`config.mk`:
```
export PLATFORM = ihp-sg13g2
export DESIGN_NAME = beep_pattern_gen
export DESIGN_NICKNAME = d
export VERILOG_FILES = /design/src/rtl/beep_pattern_gen_pkg.sv /design/src/rtl/beep_phase_cnt.sv /design/src/rtl/beep_pattern_gen.sv
export SDC_FILE = /design/constraint.sdc
export NUM_CORES = 1
export LEC_CHECK = 0
export BUFFER_PORTS_ARGS = -buffer_cell sg13g2_buf_2
export CAP_MARGIN = 0
export CORE_MARGIN = 25
export CORE_UTILIZATION = 37
export DETAILED_ROUTE_END_ITERATION = 8
export SLEW_MARGIN = 20
export SYNTH_ARGS = -nofsm -noshare
export SYNTH_HDL_FRONTEND = slang
export SYNTH_SLANG_ARGS = --single-unit
```
`constraint.sdc`:
```
create_clock -name CLK -period 2.1 [get_ports CLK]
set_input_delay 0.21 -clock CLK [delete_from_list [all_inputs] [get_ports CLK]]
set_output_delay 0.21 -clock CLK [all_outputs]
set_load 0.03 [all_outputs]
```
`src/rtl/beep_pattern_gen_pkg.sv`:
```
// beep_pattern_gen_pkg: shared state encodings and default tick constants
// for the buzzer/LED pattern generator and the input-side filtering.
package beep_pattern_gen_pkg;
    typedef enum logic [1:0] {
        ST_IDLE = 2'd0,
        ST_ON   = 2'd1,
        ST_OFF  = 2'd2
    } beep_state_e;
    localparam int TICK_HZ       = 100;
    localparam int DEF_ON_TICKS  = 50;
    localparam int DEF_OFF_TICKS = 50;
endpackage

```
`src/rtl/beep_phase_cnt.sv`:
```
// beep_phase_cnt: loadable down counter timing one on/off phase.
// Ports: CLK clock, CLR async active-high reset, CE tick enable,
//        LOAD/LOAD_VAL synchronous load (wins over CE), ZERO count==0.
import beep_pattern_gen_pkg::*;
module beep_phase_cnt #(
    parameter int CNT_BITS = 8
) (
    input  logic                CLK,
    input  logic                CLR,
    input  logic                CE,
    input  logic                LOAD,
    input  logic [CNT_BITS-1:0] LOAD_VAL,
    output logic                ZERO
);
    logic [CNT_BITS-1:0] cnt_q, cnt_d;
    assign ZERO = cnt_q == '0;
    always_comb cnt_d = LOAD ? LOAD_VAL : (CE && !ZERO) ? cnt_q - 1'b1 : cnt_q;
    always_ff @(posedge CLK or posedge CLR)
        if (CLR) cnt_q <= '0;
        else     cnt_q <= cnt_d;
endmodule

```
`src/rtl/beep_pattern_gen.sv`:
```
// beep_pattern_gen: turns START requests into timed repeating beep patterns.
// Ports: CLK, CLR (async active-high), CE phase tick, TONE carrier,
//        START/STOP request pulses, BEEP_NUM beeps per pattern (0 = forever),
//        BUZZ gated tone, LED on-phase, BUSY pattern active, DONE completion pulse.
import beep_pattern_gen_pkg::*;
module beep_pattern_gen #(
    parameter int CNT_BITS  = 8,
    parameter int ON_TICKS  = DEF_ON_TICKS,
    parameter int OFF_TICKS = DEF_OFF_TICKS,
    parameter int NUM_BITS  = 4
) (
    input  logic                CLK,
    input  logic                CLR,
    input  logic                CE,
    input  logic                TONE,
    input  logic                START,
    input  logic                STOP,
    input  logic [NUM_BITS-1:0] BEEP_NUM,
    output logic                BUZZ,
    output logic                LED,
    output logic                BUSY,
    output logic                DONE
);
    localparam logic [CNT_BITS-1:0] ON_LD  = CNT_BITS'(ON_TICKS - 1);
    localparam logic [CNT_BITS-1:0] OFF_LD = CNT_BITS'(OFF_TICKS - 1);
    beep_state_e         state_q, state_d;
    logic [NUM_BITS-1:0] rem_q, rem_d;
    logic                done_q, done_d;
    logic                load, zero;
    logic [CNT_BITS-1:0] load_val;
    beep_phase_cnt #(.CNT_BITS(CNT_BITS)) u_phase (
        .CLK(CLK), .CLR(CLR), .CE(CE), .LOAD(load), .LOAD_VAL(load_val), .ZERO(zero)
    );
    // STOP beats START, START beats any CE-driven transition (incl. completion).
    always_comb begin
        state_d  = state_q;
        rem_d    = rem_q;
        done_d   = 1'b0;
        load     = 1'b0;
        load_val = ON_LD;
        if (STOP) begin
            state_d = ST_IDLE;
        end else if (START) begin
            state_d = ST_ON;
            rem_d   = BEEP_NUM;
            load    = 1'b1;
        end else if (CE && zero) begin
            case (state_q)
                ST_ON: begin
                    if (rem_q == NUM_BITS'(1)) begin
                        state_d = ST_IDLE;
                        done_d  = 1'b1;
                    end else begin
                        state_d  = ST_OFF;
                        load     = 1'b1;
                        load_val = OFF_LD;
                        // rem==0 means continuous and is never decremented
                        rem_d    = (rem_q != '0) ? rem_q - NUM_BITS'(1) : rem_q;
                    end
                end
                ST_OFF: begin
                    state_d = ST_ON;
                    load    = 1'b1;
                end
                default: ;
            endcase
        end
    end
    always_ff @(posedge CLK or posedge CLR)
        if (CLR) begin
            state_q <= ST_IDLE;
            rem_q   <= '0;
            done_q  <= 1'b0;
        end else begin
            state_q <= state_d;
            rem_q   <= rem_d;
            done_q  <= done_d;
        end
    assign LED  = state_q == ST_ON;
    assign BUSY = state_q != ST_IDLE;
    assign DONE = done_q;
    assign BUZZ = LED & TONE;
endmodule

```
==> impl_metrics.env, run 1 <==
export IMPL_status="completed"
export IMPL_die_y_um=116.0
export IMPL_timing_final_crit_share=0.6824
export IMPL_ctsHoldBuffers=0
export IMPL_skew_ps=9.106
export IMPL_worstPathArrival_ps=1500
export IMPL_maxSlewHeadroom=0.8036
export IMPL_power_leakage_nw=157.2
export IMPL_worstPathRequired_ps=2170
export IMPL_gp_congestion=0.4833
export IMPL_total_power_mw=0.7711
export IMPL_synthesis_nets=117
export IMPL_synth_cells=107
export IMPL_p_per_area_mw_per_mm2=436.8
export IMPL_whs_path_depth=3
export IMPL_cts_sinks=15
export IMPL_synth_top_area_frac=0.4556
export IMPL_period_minus_slack_ps=1433
export IMPL_final_area_mm2=0.001765
export IMPL_num_rows=17
export IMPL_drt_iter0_markers=85
export IMPL_cts_tree="done"
export IMPL_cp_max_fo=8
export IMPL_cts_resized=0
export IMPL_report_final_slew_viol_count=0
export IMPL_coreArea_mm2=0.004195
export IMPL_wl_per_cell_um=23.63
export IMPL_antenna_found_initial=0
export IMPL_grt_max_degree=9
export IMPL_clk_latency_ps=190
export IMPL_clock_path_buffers=2
export IMPL_worstMarginPinSlew_ps=492.5
export IMPL_syn_avg_cell_area_um2=15.07
export IMPL_clk_pin_slew_ps=50
export IMPL_die_area_mm2=0.01346
export IMPL_r2r_cells=4
export IMPL_routed_wl_um=2954
export IMPL_syn_area_mm2=0.001613
export IMPL_dp_hpwl_um=2253
export IMPL_vias_per_cell=6.712
export IMPL_vias=839
export IMPL_r2r_setup_slack_ps=670
export IMPL_cts_setup_buffers=0
export IMPL_maxCapViolCount=0
export IMPL_slowest_stage="a221oi_1"
export IMPL_yosysWarningCount=1
export IMPL_place_area_mm2=0.001715
export IMPL_ys_types=24
export IMPL_grt_overflow_total=0
export IMPL_portBuffers=13
export IMPL_cp_end_kind="flop"
export IMPL_num_antenna_cells=0
export IMPL_crit_chain="or3_1 > or4_1 > a221oi_1 > nand3b_1"
export IMPL_max_freq_mhz=697.8
export IMPL_drive_above_1_share=0.1440
export IMPL_die_w_um=116.0
export IMPL_start_util=0.3845
export IMPL_nWellTaps=0
export IMPL_crit_type="flop to flop"
export IMPL_drv_fanout=0
export IMPL_drc=0
export IMPL_final_cell_mix="18 x buf_2, 15 x dfrbpq_1, 10 x o21ai_1"
export IMPL_first_global_vias=790
export IMPL_nets=136
export IMPL_crit_path_start_kind="flop"
export IMPL_whs_ps=194.2
export IMPL_rsz0062_at_grt="no"
export IMPL_max_stage_delay_ps=460
export IMPL_ys_ff_latch=15
export IMPL_yosysSeqAreaShare=0.4556
export IMPL_final_common_cell="buf_2"
export IMPL_ios=14
export IMPL_area_growth_pct=9.449
export IMPL_grt_usage=0.03328
export IMPL_grt_pass1_wl_um=4968
export IMPL_finalSetupViolations=0
export IMPL_finalHoldViolCount=0
export IMPL_cts_buffers=5
export IMPL_ant_nets=0
export IMPL_fin_tns_setup_ps=0
export IMPL_yosys_area_top_type="dfrbpq_1"
export IMPL_ir_drop_v=0.002850
export IMPL_ctsHtreeMaxLevel=2
export IMPL_first_pass_iters=4
export IMPL_cts_root_buf="buf_2"
export IMPL_ys_top_cells_by_area="dfrbpq_1 46%, o21ai_1 5.6%, nand2b_1 5.1%"
export IMPL_hold_class="primary input to flop"
-- Yosys cell counts --
cell and n:
and4_1 1, a221oi_1 3, inv_1 8, nand2_1 8, dfrbpq_1 15, or2_1 2
or4_1 4, a21oi_1 6, nand2b_1 9, nor2b_1 2, nor3_1 9, a22oi_1 2
o21ai_1 10, a21o_1 1, buf_1 1, nand3b_1 6, and2_1 1, nand4_1 1
nor2_1 6, nor4_1 5, buf_4 1, buf_2 1, nand3_1 2, or3_1 3
-- layout make-up --
cell class,instances,area (um2)
Multi-Input combinational cell,81,803.8
Fill cell,264,2429
Clock buffer,5,45.36
Clock inverter,1,5.443
Sequential cell,15,734.8
Inverter,8,43.55
Timing Repair Buffer,15,132.5
-- cells by family (layout without fill, tap and decap cells) --
family | after synthesis | after routing | synth area share
compound gates | 22 | 22 | 0.1383
buf+inv | 11 | 29 | 0.04612
flops | 15 | 15 | 0.4556
simple gates | 59 | 59 | 0.3600
-- final timing paths --
check,startpoint,to
max in group asynchronous,CLR,u_phase.cnt_q[6]
setup reg to reg,u_phase.cnt_q[2],u_phase.cnt_q[5]
hold reg to reg,rem_q[3],rem_q[3]
setup / recovery,u_phase.cnt_q[2],u_phase.cnt_q[5]
hold / removal,BEEP_NUM[3],rem_q[3]
min in group asynchronous,CLR,rem_q[0]
-- layer usage --
metal	share of wire	routed length (um)	global-route usage
Metal2	0.54	1592	0.08427
Metal3	0.45	1324	0.05252
Metal5	0	0	0
Metal4	0.012	36	0
-- report_power, final --
group	internal [mW]	switching [mW]
clock	0.0483	0.0619
sequential	0.466	0.0540
combinational	0.0625	0.0786
total	0.576	0.194
-- critical path: cells and delay by family, from the launching register on --
kind / cells / cell delay [ps]
DFF: 1 / 240
and+or+nand+nor: 3 / 610
AOI/OAI and AO/OA: 1 / 460
-- registers in the layout, indices dropped and copies added (netlist names) --
register	cells
DONE	1
u_phase.cnt_q	8
rem_q	4
state_q	2
-- per-stage QoR --
| stage | cells | utilization | worst slack, ps |
|---|---|---|---|
| global placement | 119 | 0.4087 | 707.4 |
| CTS | 125 | 0.4208 | 671.2 |
| finish | 125 | 0.4208 | 666.9 |
| global route | 125 | 0.4208 | 517.3 |
| floorplan | 107 | - | 1009 |
| detailed placement | 119 | 0.4087 | 665.1 |
Power figures use the tool's default switching activity.
==> run 2, diff against run 1 <==
Settings changed: ABC_AREA from default to 1.
Clock period 2.1 ns to 1.2 ns, I/O delays scaled along.
==> run 2 against run 1 <==
Area after synthesis grew 4.2%. Hold slack is essentially flat. Critical endpoint is now u_phase.cnt_q[2]. Clock skew shrank 4.0 ps. Utilization grew 1.3 points. Critical path type unchanged. Largest cell class unchanged.
==> impl_metrics.env, run 2 <==
export IMPL_ys_flop_type="dfrbpq_1"
export IMPL_gp_congestion=0.4612
export IMPL_die_area_mm2=0.01378
export IMPL_p_per_area_mw_per_mm2=774.4
export IMPL_hold_class="primary input to flop"
export IMPL_switching_share=0.2552
export IMPL_drive_above_1_share=0.1776
export IMPL_start_util=0.3919
export IMPL_finalHoldViolCount=0
export IMPL_final_common_cell="nand2_1"
export IMPL_reg2reg_from="u_phase.cnt_q[0]"
export IMPL_netlist_top_cells_count="32 x nand2_1, 19 x nand3_1, 18 x inv_1"
export IMPL_synth_cells=129
export IMPL_ant_nets=0
export IMPL_worstPathRequired_ps=1270
export IMPL_num_rows=17
export IMPL_top_regs="u_phase.cnt_q: 8 flops, rem_q: 4 flops, state_q: 2 flops"
export IMPL_clock_path_buffers=2
export IMPL_yosysWarningCount=1
export IMPL_vias_per_cell=5.730
export IMPL_worstPathArrival_ps=1170
export IMPL_fill_cells=275
export IMPL_dp_hpwl_um=2432
export IMPL_status="completed"
export IMPL_report_final_slew_viol_count=0
export IMPL_total_power_mw=1.440
export IMPL_ctsHoldBuffers=0
export IMPL_fin_cells=152
export IMPL_power_switching_mw=0.3676
export IMPL_crit_path_start_kind="flop"
export IMPL_fin_tns_setup_ps=0
export IMPL_vias=871
export IMPL_wl_per_cell_um=19.93
export IMPL_crit_chain="nor2_2 > nand2_2 > nor2_2 > nand4_1 > buf_2 > nand2_2 > nand2_1 > nand2_1 > nor2b_1"
export IMPL_finalSetupViolations=0
export IMPL_drc=0
export IMPL_grt_pass1_wl_um=5032
export IMPL_hp_start="CE"
export IMPL_timing_final_crit_share=0.9122
export IMPL_rsz0062_at_grt="no"
export IMPL_grt_max_degree=9
export IMPL_syn_area_mm2=0.001680
export IMPL_ys_ff_latch=15
export IMPL_power_leakage_nw=157.2
export IMPL_syn_avg_cell_area_um2=13.02
export IMPL_nWellTaps=0
export IMPL_ys_types=19
export IMPL_cts_sinks=15
export IMPL_drv_fanout=0
export IMPL_maxSlewHeadroom=0.9181
export IMPL_first_pass_iters=4
export IMPL_grt_usage=0.03249
export IMPL_ctsHtreeMaxLevel=2
export IMPL_period_minus_slack_ps=1095
export IMPL_fin_ws_ps=105.4
export IMPL_cp_end_kind="flop"
export IMPL_maxCapViolCount=0
export IMPL_die_y_um=117.4
export IMPL_coreArea_mm2=0.004287
export IMPL_synthesis_nets=139
export IMPL_clk_pin_slew_ps=50
export IMPL_yosysSeqAreaShare=0.4374
export IMPL_cts_buffers=5
export IMPL_ys_top_cells_by_area="dfrbpq_1 44%, nand2_1 14%, nand3_1 10%"
export IMPL_dp_slack_ps=79.06
export IMPL_crit_type="flop to flop"
export IMPL_nets=163
export IMPL_synth_top_area_frac=0.4374
export IMPL_slowest_stage="dfrbpq_1"
export IMPL_cts_tree="done"
export IMPL_num_antenna_cells=0
export IMPL_clk_latency_ps=180
export IMPL_regMostFlops="u_phase.cnt_q"
export IMPL_first_global_vias=877
export IMPL_combPwrFrac=0.225
export IMPL_p_int_mw=1.072
export IMPL_grt_overflow_total=0
export IMPL_max_stage_delay_ps=200
export IMPL_area_growth_pct=10.69
export IMPL_clkPwrFrac=0.135
export IMPL_final_cell_mix="32 x nand2_1, 20 x buf_2, 19 x inv_1, 19 x nand3_1, 15 x dfrbpq_1"
export IMPL_largest_reg_flops=8
export IMPL_portBuffers=13
export IMPL_max_freq_mhz=913.5
export IMPL_cts_root_buf="buf_2"
export IMPL_antenna_found_initial=0
export IMPL_yosys_area_top_type="dfrbpq_1"
export IMPL_worstMarginPinSlew_ps=205.4
export IMPL_ios=14
export IMPL_die_w_um=117.4
export IMPL_whs_ps=193.8
export IMPL_post_place_cells=144
export IMPL_ir_drop_v=0.002101
export IMPL_cp_max_fo=7
export IMPL_routed_wl_um=3030
export IMPL_synth_most_common_cell="nand2_1"
export IMPL_skew_ps=5.092
export IMPL_drt_iter0_markers=39
export IMPL_power_frac_seq=0.640
export IMPL_crit_start="u_phase.cnt_q[0]"
==> run 2: cell types whose count changed after synthesis, sizes merged, moves of 6 or more <==
cell	change
nand2	+28
nand3	+17
inv	+10
nand2b	-7
nor2	+7
nand3b	-6
nor3	-6
==> run 2: layout make-up <==
type,count,area [um2],share of cell area
Clock inverter,1,5.443,0.002927
Timing Repair Buffer,20,172.4,0.09268
Clock buffer,5,45.36,0.02439
Inverter,18,97.98,0.05268
Sequential cell,15,734.8,0.3951
Multi-Input combinational cell,93,803.8,0.4322
==> run 2: logic make-up (layout without fill, tap and decap cells) <==
kind of cell	Yosys count	after routing	share of synthesized area
DFF	15	15	0.4374
and+or+nand+nor	79	79	0.3909
xor gates and xnor gates	2	2	0.01728
AOI/OAI and AO/OA	12	12	0.06803
buffers and inverters	21	44	0.08639
==> run 2: timing repair <==
item	in CTS	in global routing
endpoints found under the setup margin	0	9
resized for setup	0	1
setup buffers	0	2
==> run 2: final timing paths <==
| path | to | slack [ps] | cells after the start |
|---|---|---|---|
| setup reg to reg | u_phase.cnt_q[2] | 110 | 9 |
| hold / removal | u_phase.cnt_q[1] | 190 | 3 |
| setup / recovery | u_phase.cnt_q[2] | 110 | 9 |
| max in group asynchronous | u_phase.cnt_q[6] | 680 | 3 |
| min in group asynchronous | u_phase.cnt_q[0] | 310 | 2 |
| hold reg to reg | u_phase.cnt_q[4] | 320 | 2 |
==> run 2: worst max-delay path, delay by kind of cell (launching register included) <==
| family | cells | cell delay, ps |
|---|---|---|
| and+or+nand+nor | 8 | 670 |
| DFF | 1 | 200 |
| buffers and inverters | 1 | 120 |
==> run 2: power by group through the flow <==
stage               Clock [mW]  Combinational (mW)  Sequential [mW]
floorplan                    0               0.260            0.907
global placement             0               0.311            0.929
detailed placement           0               0.320            0.930
CTS                      0.198               0.321            0.921
global route             0.223               0.368            0.935
finish                   0.194               0.324            0.922
==> run 2: metrics by stage <==
stage / utilization / area [um2]
3_5_place_dp: 0.4173 / 1789
6_report: 0.4338 / 1860
2_1_floorplan: - / 1680
5_1_grt: 0.4338 / 1860
4_1_cts: 0.4291 / 1840
3_3_place_gp: 0.4173 / 1789
==> run 2: metal layers <==
| metal | GRT usage | wire (um) | vias up |
|---|---|---|---|
| Metal1 | - | - | 471 |
| Metal2 | 0.08182 | 1631 | 388 |
| Metal3 | 0.05134 | 1343 | 12 |
| Metal4 | 0.0003367 | 55 | 0 |
| Metal5 | 0 | 0 | - |
==> run 3, diff against run 2 <==
Settings changed: ABC_AREA 1 to default, SETUP_SLACK_MARGIN from default to 0.05.
==> run 3 against run 2 <==
Global-route usage increased by 0.24 points. Total power decreased by 0.56%. Highest routed layer unchanged. Die area decreased by 2.3%. Design area increased by 2.1%. Sequential power decreased by 6.4%. Via count increased by 0.46%. Critical path depth decreased by 4. Combinational power increased by 14%. Largest cell class unchanged. Clock skew increased by 2.5 ps. Setup slack improved by 4.7 ps. Clock power increased by 3%. Register-to-register slack about the same.
==> impl_metrics.env, run 3 (synthesis results as in run 1) <==
export IMPL_drive_above_1_share=0.1655
export IMPL_drc=0
export IMPL_die_area_mm2=0.01346
export IMPL_clock_path_buffers=2
export IMPL_ant_nets=0
export IMPL_status="completed"
export IMPL_finalSetupViolations=0
export IMPL_crit_type="flop to flop"
export IMPL_final_area_mm2=0.001900
export IMPL_ios=14
export IMPL_first_global_vias=830
export IMPL_area_growth_pct=17.77
export IMPL_portBuffers=13
export IMPL_regMostFlops="u_phase.cnt_q"
export IMPL_final_common_cell="buf_2"
export IMPL_cp_max_fo=8
export IMPL_coreArea_mm2=0.004195
export IMPL_hold_class="primary input to flop"
export IMPL_p_per_area_mw_per_mm2=753.9
export IMPL_clkPwrFrac=0.139
export IMPL_num_antenna_cells=0
export IMPL_post_place_cells=130
export IMPL_cts_buffers=5
export IMPL_cts_root_buf="buf_2"
export IMPL_die_y_um=116.0
export IMPL_final_cell_mix="20 x buf_2, 15 x dfrbpq_1, 14 x buf_1"
export IMPL_switching_share=0.2711
export IMPL_grt_max_degree=9
export IMPL_wl_per_cell_um=23.28
export IMPL_fin_tns_setup_ps=0
export IMPL_clk_latency_ps=190
export IMPL_die_w_um=116.0
export IMPL_cts_sinks=15
export IMPL_gp_congestion=0.4869
export IMPL_grt_overflow_total=0
export IMPL_drv_fanout=0
export IMPL_worstMarginPinSlew_ps=220.0
export IMPL_drt_iter0_markers=49
export IMPL_num_rows=17
export IMPL_nWellTaps=0
export IMPL_max_freq_mhz=917.5
export IMPL_period_minus_slack_ps=1090
export IMPL_top_regs="u_phase.cnt_q: 8 flops, rem_q: 4 flops, state_q: 2 flops"
export IMPL_worstPathArrival_ps=1160
export IMPL_fill_cells=259
export IMPL_p_int_mw=1.044
export IMPL_ctsHoldBuffers=0
export IMPL_timing_final_crit_share=0.9083
export IMPL_vias_per_cell=6.295
export IMPL_grt_usage=0.03491
export IMPL_combPwrFrac=0.259
export IMPL_start_util=0.3845
export IMPL_cp_end_kind="flop"
export IMPL_vias=875
export IMPL_grt_pass1_wl_um=5263
export IMPL_clk_pin_slew_ps=50
export IMPL_cts_tree="done"
export IMPL_dp_hpwl_um=2455
export IMPL_ctsHtreeMaxLevel=2
export IMPL_worstPathRequired_ps=1270
export IMPL_total_power_mw=1.432
export IMPL_power_frac_seq=0.602
export IMPL_maxCapViolCount=0
export IMPL_power_switching_mw=0.3883
export IMPL_first_pass_iters=5
export IMPL_routed_wl_um=3236
export IMPL_maxSlewHeadroom=0.9123
export IMPL_skew_ps=7.554
export IMPL_rsz0062_at_grt="yes"
export IMPL_largest_reg_flops=8
export IMPL_place_area_mm2=0.001794
export IMPL_ir_drop_v=0.006105
export IMPL_crit_path_start_kind="flop"
export IMPL_antenna_found_initial=0
export IMPL_report_final_slew_viol_count=0
export IMPL_fin_cells=139
export IMPL_nets=150
export IMPL_finalHoldViolCount=0
export IMPL_power_leakage_nw=150.0
==> run 3: changes by cell type in the layout (fill, tap and decap cells not counted), moves of 4 or more <==
cell	delta
buf_1	+9
inv_1	-10
nand2_1	-24
nand2_2	-4
nand2b_1	+7
nand3_1	-17
nand3b_1	+6
nor2_1	-4
nor3_1	+5
o21ai_1	+5
or4_1	+4
==> run 3: per-layer routing <==
layer   GRT usage  wire (um)
Metal2    0.09174       1855
Metal3    0.05252       1355
Metal4          0         26
Metal5          0          0
==> run 3: cell type report <==
type                            count  area (um2)  share of cell area
Inverter                            8       43.55             0.02292
Clock inverter                      1       5.443            0.002865
Sequential cell                    15       734.8              0.3868
Timing Repair Buffer               29       237.7              0.1251
Multi-Input combinational cell     81       832.8              0.4384
Clock buffer                        5       45.36             0.02388
==> run 3: power groups by stage <==
stage               registers, mW  logic (mW)  clock network [mW]
finish                      0.863       0.370               0.199
global route                0.871       0.414               0.234
CTS                         0.860       0.348               0.206
detailed placement          0.869       0.342                   0
global placement            0.866       0.329                   0
floorplan                   0.891       0.208                   0
==> run 3: per-stage QoR <==
step	setup WS, ps	hold slack (ps)	util
floorplan	108.7	178.7	-
global placement	79.06	301.0	0.4278
detailed placement	42.20	299.3	0.4278
CTS	44.25	98.69	0.4425
global route	32.23	89.26	0.4529
finish	110.1	110.8	0.4529
==> run 3: final timing paths <==
kind | from | to | slack, ps | cells past startpoint
worst max-delay path | u_phase.cnt_q[3] | u_phase.cnt_q[5] | 110 | 5
worst min-delay path | BEEP_NUM[3] | rem_q[3] | 110 | 3
max in group asynchronous | CLR | u_phase.cnt_q[4] | 700 | 3
worst max register to register | u_phase.cnt_q[3] | u_phase.cnt_q[5] | 110 | 5
min in group asynchronous | CLR | state_q[0] | 250 | 2
worst min register to register | u_phase.cnt_q[7] | u_phase.cnt_q[7] | 340 | 2
==> run 3: what timing repair did <==
action / CTS / global route
hold endpoints to repair: 0 / 0
pin swaps: 0 / 3
endpoints found under the setup margin: 1 / 12
setup buffers: 0 / 3
resized for setup: 1 / 3
==> run 3: worst max-delay path: stages (launching register included) <==
cell	delay [ps]
dfrbpq_1	180
or3_1	180
or4_1	210
a221oi_1	150
buf_2	150
nand3b_1	90
